**config.mk**
```make
export PLATFORM = ihp-sg13g2
export DESIGN_NAME = mult_div_seq_flat
export DESIGN_NICKNAME = d
export VERILOG_FILES = /design/src/rtl/mult_div_pkg.sv /design/src/rtl/mult_div_seq_if.sv /design/src/rtl/mult_div_seq.sv /design/src/flat_wrapper.sv
export SDC_FILE = /design/constraint.sdc
export NUM_CORES = 1
export LEC_CHECK = 0
export BUFFER_PORTS_ARGS = -buffer_cell sg13g2_buf_4
export CAP_MARGIN = 20
export CORE_AREA = 20 20 83 86
export CTS_CLUSTER_DIAMETER = 120
export DETAILED_ROUTE_END_ITERATION = 10
export DIE_AREA = 0 0 103 106
export REMOVE_ABC_BUFFERS = 1
export SYNTH_ARGS = -nofsm -noshare
export SYNTH_HDL_FRONTEND = slang
export SYNTH_SLANG_ARGS = --single-unit
export TNS_END_PERCENT = 30
```
**constraint.sdc**
```tcl
create_clock -name CLK -period 1.4 [get_ports CLK]
set_clock_uncertainty 0.1 [all_clocks]
set_input_delay 0.14 -clock CLK [delete_from_list [all_inputs] [get_ports CLK]]
set_output_delay 0.14 -clock CLK [all_outputs]
set_load 0.1 [all_outputs]
```
**src/rtl/mult_div_pkg.sv**
```systemverilog
// Shared types and default sizing for the multiply/divide chain sequencer.
package mult_div_pkg;

  localparam int MD_WORD       = 26;
  localparam int MUL_STEPS_DEF = 13;
  localparam int DIV_STEPS_DEF = 26;
  localparam int CNT_W         = 5;

  typedef enum logic [2:0] {
    IDLE = 3'd0,
    LOAD = 3'd1,
    CHK  = 3'd2,
    RUN  = 3'd3,
    HOLD = 3'd4
  } state_e;

  localparam logic [2:0] S_IDLE = IDLE;
  localparam logic [2:0] S_LOAD = LOAD;
  localparam logic [2:0] S_CHK  = CHK;
  localparam logic [2:0] S_RUN  = RUN;
  localparam logic [2:0] S_HOLD = HOLD;

endpackage

```
**src/rtl/mult_div_seq_if.sv**
```systemverilog
// Command/strobe bundle between decode logic, the sequencer and the MR/Q/PR chain.
interface mult_div_seq_if;
  import mult_div_pkg::*;

  logic             START;
  logic             OPDIV;
  logic             ABORT;
  logic             DPOVF;
  logic             ACK;
  logic             BUSY;
  logic             MRLD;
  logic             PRCLR;
  logic             STEP;
  logic             DIVMODE;
  logic [CNT_W-1:0] STEPNO;
  logic             DONE;
  logic             ERR;

  modport master (
    output START, OPDIV, ABORT, DPOVF, ACK,
    input  BUSY, MRLD, PRCLR, STEP, DIVMODE, STEPNO, DONE, ERR
  );

  modport slave (
    input  START, OPDIV, ABORT, DPOVF, ACK,
    output BUSY, MRLD, PRCLR, STEP, DIVMODE, STEPNO, DONE, ERR
  );
endinterface

```
**src/rtl/mult_div_seq.sv**
```systemverilog
// Sequencer issuing load/clear/step strobes to the multiply/divide register chain.
// Every output is a decode of registered state, so no input reaches an output combinationally.
module mult_div_seq
  import mult_div_pkg::*;
#(
  parameter int WORD      = MD_WORD,
  parameter int MUL_STEPS = MUL_STEPS_DEF,
  parameter int DIV_STEPS = DIV_STEPS_DEF
) (
  input  logic          CLK,
  input  logic          RSTN,
  mult_div_seq_if.slave bus
);

  if (MUL_STEPS < 1 || MUL_STEPS > 31 || DIV_STEPS < 1 || DIV_STEPS > 31) begin : g_bad_steps
    $error("mult_div_seq: step counts must lie in 1..31 for the 5-bit step counter");
  end
  if (WORD > 2 * MUL_STEPS || WORD > DIV_STEPS) begin : g_bad_word
    $error("mult_div_seq: step counts do not cover the full word length");
  end

  localparam logic [CNT_W-1:0] MUL_LAST = CNT_W'(MUL_STEPS - 1);
  localparam logic [CNT_W-1:0] DIV_LAST = CNT_W'(DIV_STEPS - 1);

  logic [2:0]       state_q, state_d;
  logic [CNT_W-1:0] cnt_q, cnt_d;
  logic             div_q, div_d;
  logic             err_q, err_d;
  logic [CNT_W-1:0] last_step;

  assign last_step = div_q ? DIV_LAST : MUL_LAST;

  always_comb begin
    state_d = state_q;
    cnt_d   = cnt_q;
    div_d   = div_q;
    err_d   = err_q;
    case (state_q)
      S_IDLE: begin
        if (bus.START) begin
          state_d = S_LOAD;
          div_d   = bus.OPDIV;
        end
      end
      S_LOAD: begin
        cnt_d   = '0;
        state_d = div_q ? S_CHK : S_RUN;
      end
      S_CHK: begin
        if (bus.DPOVF) begin
          state_d = S_HOLD;
          err_d   = 1'b1;
        end else begin
          state_d = S_RUN;
        end
      end
      S_RUN: begin
        if (cnt_q == last_step) begin
          state_d = S_HOLD;
        end else begin
          cnt_d = cnt_q + 1'b1;
        end
      end
      S_HOLD: begin
        if (bus.ACK) begin
          state_d = S_IDLE;
          cnt_d   = '0;
          div_d   = 1'b0;
          err_d   = 1'b0;
        end
      end
      default: begin
        state_d = S_IDLE;
        cnt_d   = '0;
        div_d   = 1'b0;
        err_d   = 1'b0;
      end
    endcase

    // Abort overrides every active-state transition, including the final step.
    if (bus.ABORT && (state_q == S_LOAD || state_q == S_CHK || state_q == S_RUN)) begin
      state_d = S_IDLE;
      cnt_d   = '0;
      div_d   = 1'b0;
      err_d   = 1'b0;
    end
  end

  always_ff @(posedge CLK) begin
    if (!RSTN) begin
      state_q <= S_IDLE;
      cnt_q   <= '0;
      div_q   <= 1'b0;
      err_q   <= 1'b0;
    end else begin
      state_q <= state_d;
      cnt_q   <= cnt_d;
      div_q   <= div_d;
      err_q   <= err_d;
    end
  end

  assign bus.BUSY    = (state_q != S_IDLE);
  assign bus.MRLD    = (state_q == S_LOAD);
  assign bus.PRCLR   = (state_q == S_LOAD);
  assign bus.STEP    = (state_q == S_RUN);
  assign bus.DIVMODE = div_q;
  assign bus.STEPNO  = cnt_q;
  assign bus.DONE    = (state_q == S_HOLD);
  assign bus.ERR     = err_q;

endmodule

```
**src/flat_wrapper.sv**
```systemverilog
// flat-port wrapper written by rule: the top's interface ports become plain ports
module mult_div_seq_flat import mult_div_pkg::*;
#(
  parameter int WORD      = MD_WORD,
  parameter int MUL_STEPS = MUL_STEPS_DEF,
  parameter int DIV_STEPS = DIV_STEPS_DEF
)
  (CLK, RSTN, bus_START, bus_OPDIV, bus_ABORT, bus_DPOVF, bus_ACK, bus_BUSY, bus_MRLD, bus_PRCLR, bus_STEP, bus_DIVMODE, bus_STEPNO, bus_DONE, bus_ERR);
  mult_div_seq_if bus_i ();
  input  logic CLK;
  input  logic RSTN;
  input wire logic [$bits(bus_i.START)-1:0] bus_START;
  input wire logic [$bits(bus_i.OPDIV)-1:0] bus_OPDIV;
  input wire logic [$bits(bus_i.ABORT)-1:0] bus_ABORT;
  input wire logic [$bits(bus_i.DPOVF)-1:0] bus_DPOVF;
  input wire logic [$bits(bus_i.ACK)-1:0] bus_ACK;
  output wire logic [$bits(bus_i.BUSY)-1:0] bus_BUSY;
  output wire logic [$bits(bus_i.MRLD)-1:0] bus_MRLD;
  output wire logic [$bits(bus_i.PRCLR)-1:0] bus_PRCLR;
  output wire logic [$bits(bus_i.STEP)-1:0] bus_STEP;
  output wire logic [$bits(bus_i.DIVMODE)-1:0] bus_DIVMODE;
  output wire logic [$bits(bus_i.STEPNO)-1:0] bus_STEPNO;
  output wire logic [$bits(bus_i.DONE)-1:0] bus_DONE;
  output wire logic [$bits(bus_i.ERR)-1:0] bus_ERR;
  assign bus_i.START = bus_START;
  assign bus_i.OPDIV = bus_OPDIV;
  assign bus_i.ABORT = bus_ABORT;
  assign bus_i.DPOVF = bus_DPOVF;
  assign bus_i.ACK = bus_ACK;
  assign bus_BUSY = bus_i.BUSY;
  assign bus_MRLD = bus_i.MRLD;
  assign bus_PRCLR = bus_i.PRCLR;
  assign bus_STEP = bus_i.STEP;
  assign bus_DIVMODE = bus_i.DIVMODE;
  assign bus_STEPNO = bus_i.STEPNO;
  assign bus_DONE = bus_i.DONE;
  assign bus_ERR = bus_i.ERR;
  mult_div_seq #(.WORD(WORD), .MUL_STEPS(MUL_STEPS), .DIV_STEPS(DIV_STEPS)) u_core (.CLK(CLK), .RSTN(RSTN), .bus(bus_i));
endmodule
```
# Word level (Yosys, flattened, before mapping)
# Index checks and enable logic that the tools add are counted.
# Widths: inputs -> output; s select.
[totals] ff_bits=10 inputBits=7 output_inout_bits=12 word_cells=47
[classes] n_addsub=1 n_eq_ne=10 muxes=15 bitwise_logic=4 n_reduce_logical=13
[op_table] operator="$mux 5" n=3
[op_table] operator="$pmux 3 s5" n=1
[op_table] operator="$pmux 5 s3" n=1
[op_table] operator="$mux 3" n=4
[op_table] operator="$reduce_and 3->1" n=4
[op_table] operator="$ne 2x2->1 const B" n=4
[op_table] operator="$eq 3x2->1 const B" n=2
[op_table] operator="$pmux 1 s3" n=2
[op_table] operator="$reduce_or 3->1" n=2
[op_table] operator="$add 5x1->5 const B" n=1
[op_table] operator="$eq 5x5->1" n=1
[op_table] operator="$mux 1" n=4
[op_table] operator="$not 1->1" n=4
[op_table] operator="$reduce_or 2->1" n=2
[op_table] operator="$eq 3x1->1 const B" n=1
[op_table] operator="$eq 3x3->1 const B" n=1
[op_table] operator="$logic_not 3->1" n=1
[op_table] operator="$reduce_bool 3->1" n=1
[op_table] operator="$logic_or 1x1->1" n=2
[op_table] operator="$ne 2x1->1 const B" n=1
[op_table] operator="$logic_and 1x1->1" n=1

# Logic depth before layout (Yosys ltp)
# Gate-level depths: netlist of run 1.
[depth] ltp_word=5 depth_mapped=7

# Worst setup path before layout of run 1
# OpenSTA, ideal clock, no wires.
[synth_timing] path_type="register -> output" from="reg u_core.state_q[2]" to="out bus_PRCLR" arrival_ns=1.763 setup_slack_ns=-0.603 stages_incl_launch_ff=4 n_path_buf=2 path_cell_list="dfrbpq_1 > buf_4 > nor3_1 > buf_1"
[synth_between] elab_chain_cells=1
[synth_rtl] element="from (decl)" line="mult_div_seq.sv:25" rtl="logic [2:0] state_q, state_d;"
[synth_rtl] element="from (signal assigned)" line="mult_div_seq.sv:96" rtl="state_q <= state_d;"
[synth_rtl] element="$eq 3x1->1"
[synth_rtl] element="to (decl)" line="flat_wrapper.sv:19" rtl="output wire logic [$bits(bus_i.PRCLR)-1:0] bus_PRCLR;"
# Every way passes these cells.

# Worst setup path after layout of run 1
[layout_timing] from="reg u_core.state_q[1]" to="out bus_STEP"
[layout_between] elab_chain_cells=1
[layout_rtl] element="$eq 3x2->1" line="mult_div_seq.sv:106" rtl="assign bus.STEP = (state_q == S_RUN);"
[layout_rtl] element="to (decl)" line="flat_wrapper.sv:20" rtl="output wire logic [$bits(bus_i.STEP)-1:0] bus_STEP;"
# Every way passes these cells.

==> results of run 1 <==
## final cells by class
| type | count | area share |
|---|---|---|
| tie cells | 10 | 0.0463 |
| clock buffers | 3 | 0.0174 |
| flip-flops and latches | 10 | 0.313 |
| inverters | 7 | 0.0243 |
| repair buffers | 23 | 0.190 |
| multi-input cells | 67 | 0.410 |
## sequential cells by signal, indices dropped and copies added, names as in the netlist
register and cells:
u_core.bus.ERR 1, u_core.state_q 3, u_core.bus.DIVMODE 1, u_core.bus.STEPNO 5
## worst reg2reg max path: stages, from the launching register on
cell	delay [ps]
dfrbpq_1	280
nor2b_2	180
nand3b_1	100
o21ai_1	210
a21oi_1	90
nor3_1	100
## routing by layer
| layer | routed length (µm) | vias to the layer above | GRT usage |
|---|---|---|---|
| Metal1 | - | 368 | - |
| Metal2 | 1260 | 282 | 0.0883 |
| Metal3 | 1220 | 10 | 0.0576 |
| Metal4 | 81 | 0 | 0 |
| Metal5 | 0 | - | 0 |
## metrics by stage
step / hold slack [ps] / util / setup WS, ps / cells
detailed placement: 224 / 0.407 / 250 / 117
floorplan: 206 / - / -948 / 94
CTS: 128 / 0.414 / 59.6 / 120
global placement: 218 / 0.407 / 270 / 117
finish: 135 / 0.415 / 140 / 120
global route: 128 / 0.415 / 40.3 / 120
## report_power, final
part	switching, µW	internal, µW
sequential	20.8	417
combinational	244	106
clock	54.9	42.6
## layout by cell type, fill, tap and decap left out, types with 4 or more instances in the layout
master / netlist / final
buf_4: 1 / 18
a21oi_1: 15 / 15
dfrbpq_1: 10 / 10
tiehi: 1 / 10
nor2_1: 8 / 8
inv_1: 7 / 7
and2_1: 5 / 5
o21ai_1: 5 / 5
buf_1: 1 / 5
nor3_1: 4 / 4
nand2b_1: 4 / 4
nor2b_1: 4 / 4
a22oi_1: 4 / 4
a21o_1: 4 / 4
## logic make-up (layout without fill, tap and decap cells)
logic type,after synthesis,count (layout)
simple gates,38,38
compound gates,29,29
buf+inv,11,33
flops,10,10
other cells,1,10
## how the worst max path moves through the flow
stage	to	cells after the start	from
after CTS	bus_STEP	4	u_core.state_q[1]
after floorplan	bus_MRLD	2	u_core.state_q[0]
after detailed placement	u_core.bus.STEPNO[2]	5	u_core.state_q[1]
after global placement	bus_STEP	4	u_core.state_q[1]
final	bus_STEP	4	u_core.state_q[1]
after global routing	bus_STEP	4	u_core.state_q[1]
==> impl_results.html, run 1 <==
<table>
<tr><th>Metric</th><th>Value</th></tr>
<tr><th colspan="2">Global routing</th></tr>
<tr><td>Antenna violations before repair</td><td>0</td></tr>
<tr><td>Wire length of the first global-routing pass</td><td>around 4200 µm</td></tr>
<tr><td>Largest net degree at the start of global routing</td><td>9</td></tr>
<tr><td>GR Overflow Total</td><td>0</td></tr>
<tr><td>Via count of the first global-routing pass</td><td>about 660</td></tr>
<tr><td>Global router's overall resource usage</td><td>0.0354</td></tr>
<tr><th colspan="2">Setup path</th></tr>
<tr><td>Top delay family on crit path</td><td>buffers and inverters</td></tr>
<tr><td>Required time reported for the critical path endpoint</td><td>between 1000 and 1500 ps</td></tr>
<tr><td>Largest fanout on the critical path</td><td>8</td></tr>
<tr><td>Largest stage delay, worst path</td><td>~280 ps</td></tr>
<tr><td>Endpoint arrival time on the critical path</td><td>1020 ps</td></tr>
<tr><td>Capture instance of the worst register-to-register path</td><td>u_core.bus.STEPNO[2]</td></tr>
<tr><td>Buf/Inv on CP</td><td>2</td></tr>
<tr><td>R2r worst-path depth</td><td>5</td></tr>
<tr><td>Startpoint of the worst-slack reg-to-reg timing path</td><td>u_core.state_q[1]</td></tr>
<tr><td>Slowest cell on crit path</td><td>dfrbpq_1</td></tr>
<tr><td>Crit path cell chain</td><td>nor2b_2, nand2_2, inv_1, buf_4</td></tr>
<tr><td>Crit end category</td><td>output pin</td></tr>
<tr><td>Flop-to-flop setup slack</td><td>between 200 and 250 ps</td></tr>
<tr><td>Critical Path Source Type</td><td>flip-flop</td></tr>
<tr><td>Classification of the worst setup path</td><td>flip-flop to output pin</td></tr>
<tr><th colspan="2">Floorplanning</th></tr>
<tr><td>X dimension of the die</td><td>103 µm</td></tr>
<tr><td>Std-Cell Rows</td><td>16</td></tr>
<tr><td>Die outline area</td><td>between 10000 and 15000 µm²</td></tr>
<tr><td>Well Taps</td><td>0</td></tr>
<tr><td>Starting density of the core</td><td>0.325</td></tr>
<tr><td>Floorplan Core Area</td><td>roughly 3800 µm²</td></tr>
<tr><td>Die Y-Extent</td><td>between 100 and 150 µm</td></tr>
<tr><td>Top-level I/O count</td><td>19</td></tr>
<tr><th colspan="2">Layout</th></tr>
<tr><td>Register area</td><td>490 µm²</td></tr>
<tr><td>Final Net Count</td><td>~130</td></tr>
<tr><td>Antenna diode count</td><td>0</td></tr>
<tr><td>Final cell area excluding filler cells</td><td>approximately 1600 µm²</td></tr>
<tr><td>Area of the multi-input gates</td><td>642 µm²</td></tr>
<tr><td>Proportion of layout cells with a drive suffix above 1</td><td>0.208</td></tr>
<tr><td>Area growth from synthesis to final layout</td><td>27.6%</td></tr>
<tr><td>Count of filler cells inserted in the layout</td><td>around 260</td></tr>
<tr><th colspan="2">STA</th></tr>
<tr><td>Highest Clock Rate</td><td>794 MHz</td></tr>
<tr><td>Min cycle time layout</td><td>1260 ps</td></tr>
<tr><td>Total Neg Setup Slack</td><td>0 ps</td></tr>
<tr><td>Max-slew headroom at the worst pin</td><td>0.892</td></tr>
<tr><td>Pins over their fanout limit</td><td>0</td></tr>
<tr><td>Tightest Pin Transition</td><td>roughly 270 ps</td></tr>
<tr><td>Hold violation count in the final report</td><td>0</td></tr>
<tr><td>Unrepaired setup endpoints after global routing</td><td>false</td></tr>
<tr><td>Period Utilization, post-route</td><td>0.900</td></tr>
<tr><td>Total of endpoints with negative setup slack in the final report</td><td>0</td></tr>
<tr><td>Number of pins with negative max-slew slack in the final report</td><td>0</td></tr>
<tr><th colspan="2">CTS</th></tr>
<tr><td>Post-cts gate resize count</td><td>0</td></tr>
<tr><td>Number of buffers added for setup after CTS</td><td>0</td></tr>
<tr><td>Clock edge transition at the registers on the reported setup and hold paths</td><td>around 60 ps</td></tr>
<tr><td>Clock Root Buffer</td><td>buf_2</td></tr>
<tr><td>Hold bufs inserted after CTS</td><td>0</td></tr>
<tr><td>TritonCTS buffer count</td><td>3</td></tr>
<tr><td>Max Buffers Root-to-Sink</td><td>2</td></tr>
<tr><td>Number of H-tree levels</td><td>1</td></tr>
<tr><td>Clock net sink count</td><td>10</td></tr>
<tr><td>Clock tree from TritonCTS</td><td>built</td></tr>
<tr><td>Worst-Skew Late Latency</td><td>roughly 160 ps</td></tr>
<tr><th colspan="2">Yosys</th></tr>
<tr><td>Cells after Synth</td><td>89</td></tr>
<tr><td>Largest family of logic cells by synthesized area</td><td>simple AND/OR/NAND/NOR gates</td></tr>
<tr><td>Fraction of the yosys area taken by sequential cells</td><td>0.399</td></tr>
<tr><td>Simple-gate share of the synthesized area</td><td>0.284</td></tr>
<tr><td>Post-synthesis instance area</td><td>1230 µm²</td></tr>
<tr><td>Most used standard cells in the synthesized netlist</td><td>15 x a21oi_1, 10 x dfrbpq_1, 8 x nor2_1</td></tr>
<tr><td>Xor-xnor portion of the synthesized cell area</td><td>0</td></tr>
<tr><td>Top-area cell type share of the netlist area</td><td>0.399</td></tr>
<tr><td>Synthesized area per cell</td><td>roughly 14 µm²</td></tr>
<tr><td>Synthesis-stage register bit count</td><td>10</td></tr>
<tr><td>Top cells by area in the synthesized netlist</td><td>dfrbpq_1 40%, a21oi_1 11%, nor2_1 4.7%, a21o_1 4.1%, and2_1 3.7%</td></tr>
<tr><td>Number of unique standard cell types used by synthesis</td><td>26</td></tr>
<tr><td>Complex-gate fraction of the synthesized area</td><td>0.236</td></tr>
<tr><td>Number of warning messages in the yosys log</td><td>1</td></tr>
<tr><td>Most common cell in the synthesized netlist</td><td>a21oi_1</td></tr>
<tr><td>Multiplexer area fraction after synthesis</td><td>0</td></tr>
<tr><td>Most instantiated flip-flop cell in the synthesis netlist</td><td>dfrbpq_1</td></tr>
<tr><td>Most area-hungry cell type in the Yosys netlist</td><td>dfrbpq_1</td></tr>
<tr><th colspan="2">Flow run</th></tr>
<tr><td>Max-capacitance violation count</td><td>0</td></tr>
<tr><th colspan="2">Power and ir drop</th></tr>
<tr><td>P per Cell Area</td><td>around 560 nW/µm²</td></tr>
<tr><td>Total power</td><td>approximately 890 µW</td></tr>
<tr><td>LEAKAGE</td><td>between 0.1 and 0.15 µW</td></tr>
<tr><td>Worst vdd ir</td><td>approximately 0.0028 V</td></tr>
<tr><th colspan="2">Placed design</th></tr>
<tr><td>Half-perimeter wire length after detailed placement</td><td>a little over 2000 µm</td></tr>
<tr><td>DP Area</td><td>~1500 µm²</td></tr>
<tr><td>Final weighted congestion in routability-driven placement</td><td>0.514</td></tr>
<tr><td>Count of input and output buffers</td><td>18</td></tr>
<tr><th colspan="2">Drt</th></tr>
<tr><td>Detailed-route wire length per cell</td><td>between 20 and 25 µm</td></tr>
<tr><td>Drt total wl</td><td>2560 µm</td></tr>
<tr><td>DRC Markers</td><td>0</td></tr>
<tr><td>Via/cell ratio</td><td>5.50</td></tr>
<tr><td>Starting DRC count in detailed routing</td><td>53</td></tr>
<tr><td>Vias after detailed routing</td><td>660</td></tr>
<tr><td>Number of iterations in the first detailed-routing pass</td><td>4</td></tr>
<tr><td>Count of antenna-violating nets left after detailed routing</td><td>0</td></tr>
<tr><th colspan="2">Run status</th></tr>
<tr><td>Result of the run</td><td>finished, final reports clean</td></tr>
<tr><th colspan="2">Hold path</th></tr>
<tr><td>Hold-critical path endpoint</td><td>u_core.bus.DIVMODE</td></tr>
<tr><td>Cell depth of the worst min-delay path</td><td>4</td></tr>
<tr><td>Classification of the worst-slack hold path</td><td>input port to flip-flop</td></tr>
<tr><td>Worst Hold Launch</td><td>bus_START</td></tr>
</table>
Note: power is estimated with default switching activity, not from simulation.
==> run 2, diff against run 1 <==
--- a/config.mk
+++ b/config.mk
@@ -11,6 +11,7 @@
 export CTS_CLUSTER_DIAMETER = 120
 export DETAILED_ROUTE_END_ITERATION = 10
 export DIE_AREA = 0 0 103 106
+export RECOVER_POWER = 50
 export REMOVE_ABC_BUFFERS = 1
 export SYNTH_ARGS = -nofsm -noshare
 export SYNTH_HDL_FRONTEND = slang
==> run 2 against run 1 <==
- fmax down 0.92%
- critical path depth unchanged
- power down 1.7%
- design area down 3.9%
- count of clock-buffer cells in the layout unchanged
- global-route usage unchanged
- sequential power about the same
- worst setup slack worse by 12 ps
- sequential cell count unchanged
- clock power down 0.4%
- final cell count unchanged
- sequential share of layout area up 1.3 points
==> impl_results.html, run 2 (synthesized netlist as in run 1, its figures left out) <==
<table>
<tr><th>Metric</th><th>Value</th></tr>
<tr><th colspan="2">Layout</th></tr>
<tr><td>Proportion of layout cells with a drive suffix above 1</td><td>0.133</td></tr>
<tr><td>Antenna diode count</td><td>0</td></tr>
<tr><td>Final Net Count</td><td>129</td></tr>
<tr><td>Area growth from synthesis to final layout</td><td>22.6%</td></tr>
<tr><td>Commonest cells after routing, fill and taps aside</td><td>15 x a21oi_1, 13 x buf_1, 10 x buf_4, 10 x dfrbpq_1, 10 x tiehi</td></tr>
<tr><td>Most common cell after layout, fill and taps aside</td><td>a21oi_1</td></tr>
<tr><td>Max FFs per register</td><td>5</td></tr>
<tr><td>Final cell area excluding filler cells</td><td>around 1500 µm²</td></tr>
<tr><td>Filler-free cell count of the finished design</td><td>120</td></tr>
<tr><td>Share of the core filled with cells in the final layout</td><td>0.399</td></tr>
<tr><th colspan="2">CTS</th></tr>
<tr><td>Clock Root Buffer</td><td>buf_2</td></tr>
<tr><td>Clock tree from TritonCTS</td><td>built</td></tr>
<tr><td>Number of H-tree levels</td><td>1</td></tr>
<tr><td>Clock net sink count</td><td>10</td></tr>
<tr><td>TritonCTS buffer count</td><td>3</td></tr>
<tr><td>Worst-Skew Late Latency</td><td>150 ps</td></tr>
<tr><td>Max Buffers Root-to-Sink</td><td>2</td></tr>
<tr><td>Clock edge transition at the registers on the reported setup and hold paths</td><td>approximately 50 ps</td></tr>
<tr><th colspan="2">STA</th></tr>
<tr><td>Number of pins with negative max-slew slack in the final report</td><td>0</td></tr>
<tr><td>Unrepaired setup endpoints after global routing</td><td>false</td></tr>
<tr><td>Highest Clock Rate</td><td>786 MHz</td></tr>
<tr><td>Hold violation count in the final report</td><td>0</td></tr>
<tr><td>Pins over their fanout limit</td><td>0</td></tr>
<tr><td>Tightest Pin Transition</td><td>roughly 430 ps</td></tr>
<tr><td>Max-slew headroom at the worst pin</td><td>0.829</td></tr>
<tr><td>Total of endpoints with negative setup slack in the final report</td><td>0</td></tr>
<tr><td>Period Utilization, post-route</td><td>0.908</td></tr>
<tr><td>Setup slack of the critical path after layout</td><td>128 ps</td></tr>
<tr><td>Min cycle time layout</td><td>1270 ps</td></tr>
<tr><th colspan="2">Drt</th></tr>
<tr><td>Number of iterations in the first detailed-routing pass</td><td>4</td></tr>
<tr><td>Vias after detailed routing</td><td>664</td></tr>
<tr><td>Via/cell ratio</td><td>roughly 5.5</td></tr>
<tr><td>DRC Markers</td><td>0</td></tr>
<tr><td>Total length of routed Metal4 wires</td><td>approximately 110 µm</td></tr>
<tr><td>Count of antenna-violating nets left after detailed routing</td><td>0</td></tr>
<tr><td>Detailed-route wire length per cell</td><td>~21 µm</td></tr>
<tr><td>Starting DRC count in detailed routing</td><td>between 80 and 90</td></tr>
<tr><td>Drt total wl</td><td>2540 µm</td></tr>
<tr><td>WL Metal2</td><td>about 1200 µm</td></tr>
<tr><td>Top routing layer used</td><td>Metal4</td></tr>
<tr><td>Metal3 WL post-DR</td><td>approximately 1200 µm</td></tr>
<tr><th colspan="2">Power and ir drop</th></tr>
<tr><td>P per Cell Area</td><td>578 nW/µm²</td></tr>
<tr><td>LEAKAGE</td><td>between 0.1 and 0.15 µW</td></tr>
<tr><td>Switching Fraction</td><td>0.364</td></tr>
<tr><td>Worst vdd ir</td><td>~0.0026 V</td></tr>
<tr><td>Internal power component</td><td>approximately 550 µW</td></tr>
<tr><td>Combinational share of power</td><td>0.387</td></tr>
<tr><td>Net switching component of the power</td><td>~320 µW</td></tr>
<tr><td>Clock power frac</td><td>0.112</td></tr>
<tr><td>Sequential cell fraction of total power</td><td>0.501</td></tr>
<tr><th colspan="2">Setup path</th></tr>
<tr><td>Startpoint of the worst-slack reg-to-reg timing path</td><td>u_core.state_q[1]</td></tr>
<tr><td>Crit path cell chain</td><td>nor2_1, buf_1, and2_1, buf_4</td></tr>
<tr><td>Start point of the critical path</td><td>u_core.state_q[1]</td></tr>
<tr><td>Largest stage delay, worst path</td><td>~250 ps</td></tr>
<tr><td>Required time reported for the critical path endpoint</td><td>1160 ps</td></tr>
<tr><td>Largest fanout on the critical path</td><td>8</td></tr>
<tr><td>Critical Path Source Type</td><td>flip-flop</td></tr>
<tr><td>Endpoint arrival time on the critical path</td><td>between 1000 and 1500 ps</td></tr>
<tr><td>Classification of the worst setup path</td><td>flip-flop to output pin</td></tr>
<tr><td>Slowest cell on crit path</td><td>dfrbpq_1</td></tr>
<tr><td>Crit end category</td><td>output pin</td></tr>
<tr><th colspan="2">Floorplanning</th></tr>
<tr><td>Top-level I/O count</td><td>19</td></tr>
<tr><td>Floorplan Core Area</td><td>about 3800 µm²</td></tr>
<tr><td>Die Y-Extent</td><td>between 100 and 150 µm</td></tr>
<tr><td>Starting density of the core</td><td>0.325</td></tr>
<tr><td>Std-Cell Rows</td><td>16</td></tr>
<tr><td>Well Taps</td><td>0</td></tr>
<tr><td>X dimension of the die</td><td>slightly above 100 µm</td></tr>
<tr><td>Die outline area</td><td>between 10000 and 15000 µm²</td></tr>
<tr><th colspan="2">Global routing</th></tr>
<tr><td>Wire length of the first global-routing pass</td><td>4170 µm</td></tr>
<tr><td>Via count of the first global-routing pass</td><td>roughly 660</td></tr>
<tr><td>Global router's overall resource usage</td><td>0.0354</td></tr>
<tr><td>Largest net degree at the start of global routing</td><td>9</td></tr>
<tr><td>Antenna violations before repair</td><td>0</td></tr>
<tr><td>GR Overflow Total</td><td>0</td></tr>
<tr><th colspan="2">Placed design</th></tr>
<tr><td>Worst slack at placement</td><td>250 ps</td></tr>
<tr><td>Final weighted congestion in routability-driven placement</td><td>0.514</td></tr>
<tr><td>DP Area</td><td>1540 µm²</td></tr>
<tr><td>Half-perimeter wire length after detailed placement</td><td>just over 2000 µm</td></tr>
<tr><td>Number of cells in the design after placement</td><td>around 120</td></tr>
<tr><td>Count of input and output buffers</td><td>18</td></tr>
<tr><th colspan="2">Flow run</th></tr>
<tr><td>Max-capacitance violation count</td><td>0</td></tr>
<tr><th colspan="2">Hold path</th></tr>
<tr><td>Worst Hold Launch</td><td>bus_START</td></tr>
<tr><td>Classification of the worst-slack hold path</td><td>input port to flip-flop</td></tr>
<tr><th colspan="2">Run status</th></tr>
<tr><td>Result of the run</td><td>finished, final reports clean</td></tr>
</table>
## run 2: power groups by stage
| stage | Sequential (µW) | Combinational, µW | Clock (µW) |
|---|---|---|---|
| floorplan | 476 | 215 | 0 |
| global placement | 443 | 346 | 0 |
| detailed placement | 445 | 350 | 0 |
| CTS | 438 | 351 | 106 |
| global route | 437 | 362 | 121 |
| finish | 436 | 337 | 97.2 |
## run 2: area by class of cell
| type | count | area (µm²) |
|---|---|---|
| repair buffers | 23 | 240 |
| flip-flops and latches | 10 | 490 |
| fillers | 260 | 2270 |
| multi-input cells | 67 | 639 |
| tie cells | 10 | 72.6 |
| inverters | 7 | 38.1 |
| clock buffers | 3 | 27.2 |
## run 2: repair_timing
item | in CTS | in global routing
gates resized for setup | 0 | 1
setup buffers | 0 | 0
hold buffers | 0 | 0
endpoints found under the hold margin | 0 | 0
endpoints found under the setup margin | 0 | 1
## run 2: path summary, 6_finish.rpt
path,endpoint,slack (ps),depth (start not counted)
max,bus_DONE,130,4
min reg2reg,u_core.bus.STEPNO[4],230,2
max reg2reg,u_core.bus.STEPNO[2],230,5
min,u_core.bus.DIVMODE,140,4
## run 2: worst max-delay path: cells and delay by family (launching register included)
family / cells / cell delay, ps
buffers and inverters: 2 / 340
DFF: 1 / 250
and+or+nand+nor: 2 / 280
## run 2: per-layer routing
metal   vias up  track usage
Metal1      368            -
Metal2      279       0.0883
Metal3       17       0.0576
Metal4        0            0
Metal5        -            0
## run 2: through the flow
step                hold WS (ps)  TNS [ps]  total power, µW
global placement             218         0              790
detailed placement           224         0              794
CTS                          128         0              894
finish                       136         0              870
global route                 128         0              921
floorplan                    206     -1900              691
==> run 3, diff against run 2 <==
--- a/config.mk
+++ b/config.mk
@@ -13,6 +13,7 @@
 export DIE_AREA = 0 0 103 106
 export RECOVER_POWER = 50
 export REMOVE_ABC_BUFFERS = 1
+export SETUP_SLACK_MARGIN = 0.3
 export SYNTH_ARGS = -nofsm -noshare
 export SYNTH_HDL_FRONTEND = slang
 export SYNTH_SLANG_ARGS = --single-unit
==> run 3 against run 2 <==
- final cell count rose by 7.5%
- power grew 5.4%
- sequential power about the same
- sequential share of layout area decreased by 1.9 points
- fmax is 13% higher
- global-route usage increased by 0.067 points
- die area is the same
- design area rose by 7.8%
- register-to-register slack improved by 60 ps
- sequential cell count stayed put
- first-iteration DRC count shrank 46%
- highest routed layer unchanged
==> impl_results.html, run 3 (synthesized netlist as in run 1, its figures left out) <==
<table>
<tr><th>Metric</th><th>Value</th></tr>
<tr><th colspan="2">Run status</th></tr>
<tr><td>Result of the run</td><td>finished, final reports clean</td></tr>
<tr><th colspan="2">Setup path</th></tr>
<tr><td>CP Depth</td><td>2</td></tr>
<tr><td>Startpoint of the worst-slack reg-to-reg timing path</td><td>u_core.state_q[2]</td></tr>
<tr><td>Crit end category</td><td>output pin</td></tr>
<tr><td>Start point of the critical path</td><td>u_core.bus.STEPNO[0]</td></tr>
<tr><td>Critical path endpoint</td><td>bus_STEPNO[0]</td></tr>
<tr><td>Largest stage delay, worst path</td><td>roughly 380 ps</td></tr>
<tr><td>Critical Path Source Type</td><td>flip-flop</td></tr>
<tr><td>Slowest cell on crit path</td><td>buf_1</td></tr>
<tr><td>R2r worst-path depth</td><td>6</td></tr>
<tr><td>Crit path cell chain</td><td>buf_1, buf_1</td></tr>
<tr><td>Flop-to-flop setup slack</td><td>between 200 and 300 ps</td></tr>
<tr><td>Capture instance of the worst register-to-register path</td><td>u_core.bus.STEPNO[2]</td></tr>
<tr><td>Buf/Inv on CP</td><td>2</td></tr>
<tr><td>Dominant cell type by count on the critical path</td><td>buf_1</td></tr>
<tr><td>Required time reported for the critical path endpoint</td><td>around 1200 ps</td></tr>
<tr><td>Largest fanout on the critical path</td><td>7</td></tr>
<tr><td>Endpoint arrival time on the critical path</td><td>around 900 ps</td></tr>
<tr><td>Top delay family on crit path</td><td>buffers and inverters</td></tr>
<tr><td>Classification of the worst setup path</td><td>flip-flop to output pin</td></tr>
<tr><th colspan="2">Layout</th></tr>
<tr><td>Most common cell after layout, fill and taps aside</td><td>buf_1</td></tr>
<tr><td>Max FFs per register</td><td>5</td></tr>
<tr><td>Final cell area excluding filler cells</td><td>between 1500 and 2000 µm²</td></tr>
<tr><td>Commonest cells after routing, fill and taps aside</td><td>18 x buf_1, 15 x a21oi_1, 10 x tiehi, 8 x nor2_1, 8 x buf_4</td></tr>
<tr><td>Antenna diode count</td><td>0</td></tr>
<tr><td>Area growth from synthesis to final layout</td><td>32.2%</td></tr>
<tr><td>Final Net Count</td><td>138</td></tr>
<tr><td>Proportion of layout cells with a drive suffix above 1</td><td>0.202</td></tr>
<tr><th colspan="2">Placed design</th></tr>
<tr><td>Half-perimeter wire length after detailed placement</td><td>just over 2000 µm</td></tr>
<tr><td>Count of input and output buffers</td><td>18</td></tr>
<tr><td>Final weighted congestion in routability-driven placement</td><td>~0.5</td></tr>
<tr><td>DP Area</td><td>around 1500 µm²</td></tr>
<tr><th colspan="2">Drt</th></tr>
<tr><td>Count of antenna-violating nets left after detailed routing</td><td>0</td></tr>
<tr><td>Metal3 WL post-DR</td><td>between 1000 and 1500 µm</td></tr>
<tr><td>Drt total wl</td><td>2640 µm</td></tr>
<tr><td>DRC Markers</td><td>0</td></tr>
<tr><td>Via/cell ratio</td><td>around 5.4</td></tr>
<tr><td>Starting DRC count in detailed routing</td><td>44</td></tr>
<tr><td>Total length of routed Metal4 wires</td><td>roughly 73 µm</td></tr>
<tr><td>Vias after detailed routing</td><td>about 700</td></tr>
<tr><td>WL Metal2</td><td>roughly 1300 µm</td></tr>
<tr><td>Number of iterations in the first detailed-routing pass</td><td>4</td></tr>
<tr><td>Detailed-route wire length per cell</td><td>about 20 µm</td></tr>
<tr><th colspan="2">Global routing</th></tr>
<tr><td>GR Overflow Total</td><td>0</td></tr>
<tr><td>Largest net degree at the start of global routing</td><td>9</td></tr>
<tr><td>Wire length of the first global-routing pass</td><td>between 4000 and 5000 µm</td></tr>
<tr><td>Via count of the first global-routing pass</td><td>around 700</td></tr>
<tr><td>Antenna violations before repair</td><td>0</td></tr>
<tr><td>Global router's overall resource usage</td><td>0.0360</td></tr>
<tr><th colspan="2">CTS</th></tr>
<tr><td>Clock tree from TritonCTS</td><td>built</td></tr>
<tr><td>Hold bufs inserted after CTS</td><td>0</td></tr>
<tr><td>Clock net sink count</td><td>10</td></tr>
<tr><td>Clock edge transition at the registers on the reported setup and hold paths</td><td>roughly 50 ps</td></tr>
<tr><td>Worst-Skew Late Latency</td><td>roughly 150 ps</td></tr>
<tr><td>TritonCTS buffer count</td><td>3</td></tr>
<tr><td>Clock Root Buffer</td><td>buf_2</td></tr>
<tr><td>Number of H-tree levels</td><td>1</td></tr>
<tr><td>Max Buffers Root-to-Sink</td><td>2</td></tr>
<tr><th colspan="2">Floorplanning</th></tr>
<tr><td>Floorplan Core Area</td><td>~3800 µm²</td></tr>
<tr><td>Well Taps</td><td>0</td></tr>
<tr><td>Die outline area</td><td>between 10000 and 15000 µm²</td></tr>
<tr><td>Std-Cell Rows</td><td>16</td></tr>
<tr><td>Starting density of the core</td><td>0.325</td></tr>
<tr><td>Top-level I/O count</td><td>19</td></tr>
<tr><td>Die Y-Extent</td><td>106 µm</td></tr>
<tr><td>X dimension of the die</td><td>approximately 100 µm</td></tr>
<tr><th colspan="2">STA</th></tr>
<tr><td>Pins over their fanout limit</td><td>0</td></tr>
<tr><td>Tightest Pin Transition</td><td>427 ps</td></tr>
<tr><td>Unrepaired setup endpoints after global routing</td><td>true</td></tr>
<tr><td>Hold violation count in the final report</td><td>0</td></tr>
<tr><td>Highest Clock Rate</td><td>about 890 MHz</td></tr>
<tr><td>Min cycle time layout</td><td>1120 ps</td></tr>
<tr><td>Total Neg Setup Slack</td><td>0 ps</td></tr>
<tr><td>Total of endpoints with negative setup slack in the final report</td><td>0</td></tr>
<tr><td>Number of pins with negative max-slew slack in the final report</td><td>0</td></tr>
<tr><td>Period Utilization, post-route</td><td>0.801</td></tr>
<tr><td>Max-slew headroom at the worst pin</td><td>0.830</td></tr>
<tr><th colspan="2">Hold path</th></tr>
<tr><td>Classification of the worst-slack hold path</td><td>input port to flip-flop</td></tr>
<tr><td>Worst Hold Launch</td><td>bus_START</td></tr>
<tr><th colspan="2">Power and ir drop</th></tr>
<tr><td>P per Cell Area</td><td>approximately 570 nW/µm²</td></tr>
<tr><td>Worst vdd ir</td><td>between 0.002 and 0.003 V</td></tr>
<tr><td>LEAKAGE</td><td>0.138 µW</td></tr>
<tr><th colspan="2">Flow run</th></tr>
<tr><td>Max-capacitance violation count</td><td>0</td></tr>
</table>
==> run 3: changes by cell type in the layout (fill, tap and decap cells not counted), sizes merged <==
cell | previous run | this run
buf | 26 | 35
==> run 3: what timing repair did <==
action / in CTS / in global routing
pin swaps: 3 / 6
gates cloned: 0 / 0
setup buffers: 4 / 5
endpoints found under the hold margin: 0 / 0
gates resized for setup: 8 / 5
endpoints found under the setup margin: 8 / 13
==> run 3: report_power, final <==
group	internal (µW)	switching (µW)	total [µW]
clock	42.5	54.0	96.7
sequential	420	16.1	436
combinational	127	258	385
total	589	328	918
==> run 3: area by class of cell <==
class | instances | area [µm²]
Tie cell | 10 | 72.6
Clock buffer | 3 | 27.2
Sequential cell | 10 | 497
Fill cell | 261 | 2150
Timing Repair Buffer | 32 | 345
Inverter | 7 | 39.9
Multi-Input combinational cell | 67 | 642
==> run 3: through the flow <==
stage	setup slack [ps]	utilization	power [µW]	hold slack, ps	std cells
finish	279	0.430	918	144	129
global route	149	0.430	967	135	129
CTS	290	0.434	934	128	124
detailed placement	250	0.407	794	224	117
global placement	270	0.407	790	218	117
floorplan	-948	-	691	206	94
==> run 3: metal layers <==
layer | track usage | share of wire | vias to the layer above
Metal1 | - | - | 383
Metal2 | 0.0901 | 0.50 | 303
Metal3 | 0.0586 | 0.47 | 16
Metal4 | 0 | 0.028 | 0
Metal5 | 0 | 0 | -
==> run 3: how the worst min path moves through the flow <==
| stage | end | cells past startpoint |
|---|---|---|
| 6_report | u_core.bus.DIVMODE | 4 |
| 5_1_grt | u_core.bus.DIVMODE | 4 |
| 4_1_cts | u_core.bus.DIVMODE | 4 |
| 3_5_place_dp | u_core.bus.STEPNO[4] | 2 |
| 3_3_place_gp | u_core.bus.STEPNO[4] | 2 |
| 2_1_floorplan | u_core.bus.DIVMODE | 3 |
==> run 3: worst min-delay path, delay by kind of cell <==
kind / cells / cell delay [ps]
AND/OR/NAND/NOR: 2 / 100
buffers and inverters: 1 / 70
AO/OA/AOI/OAI: 1 / 60
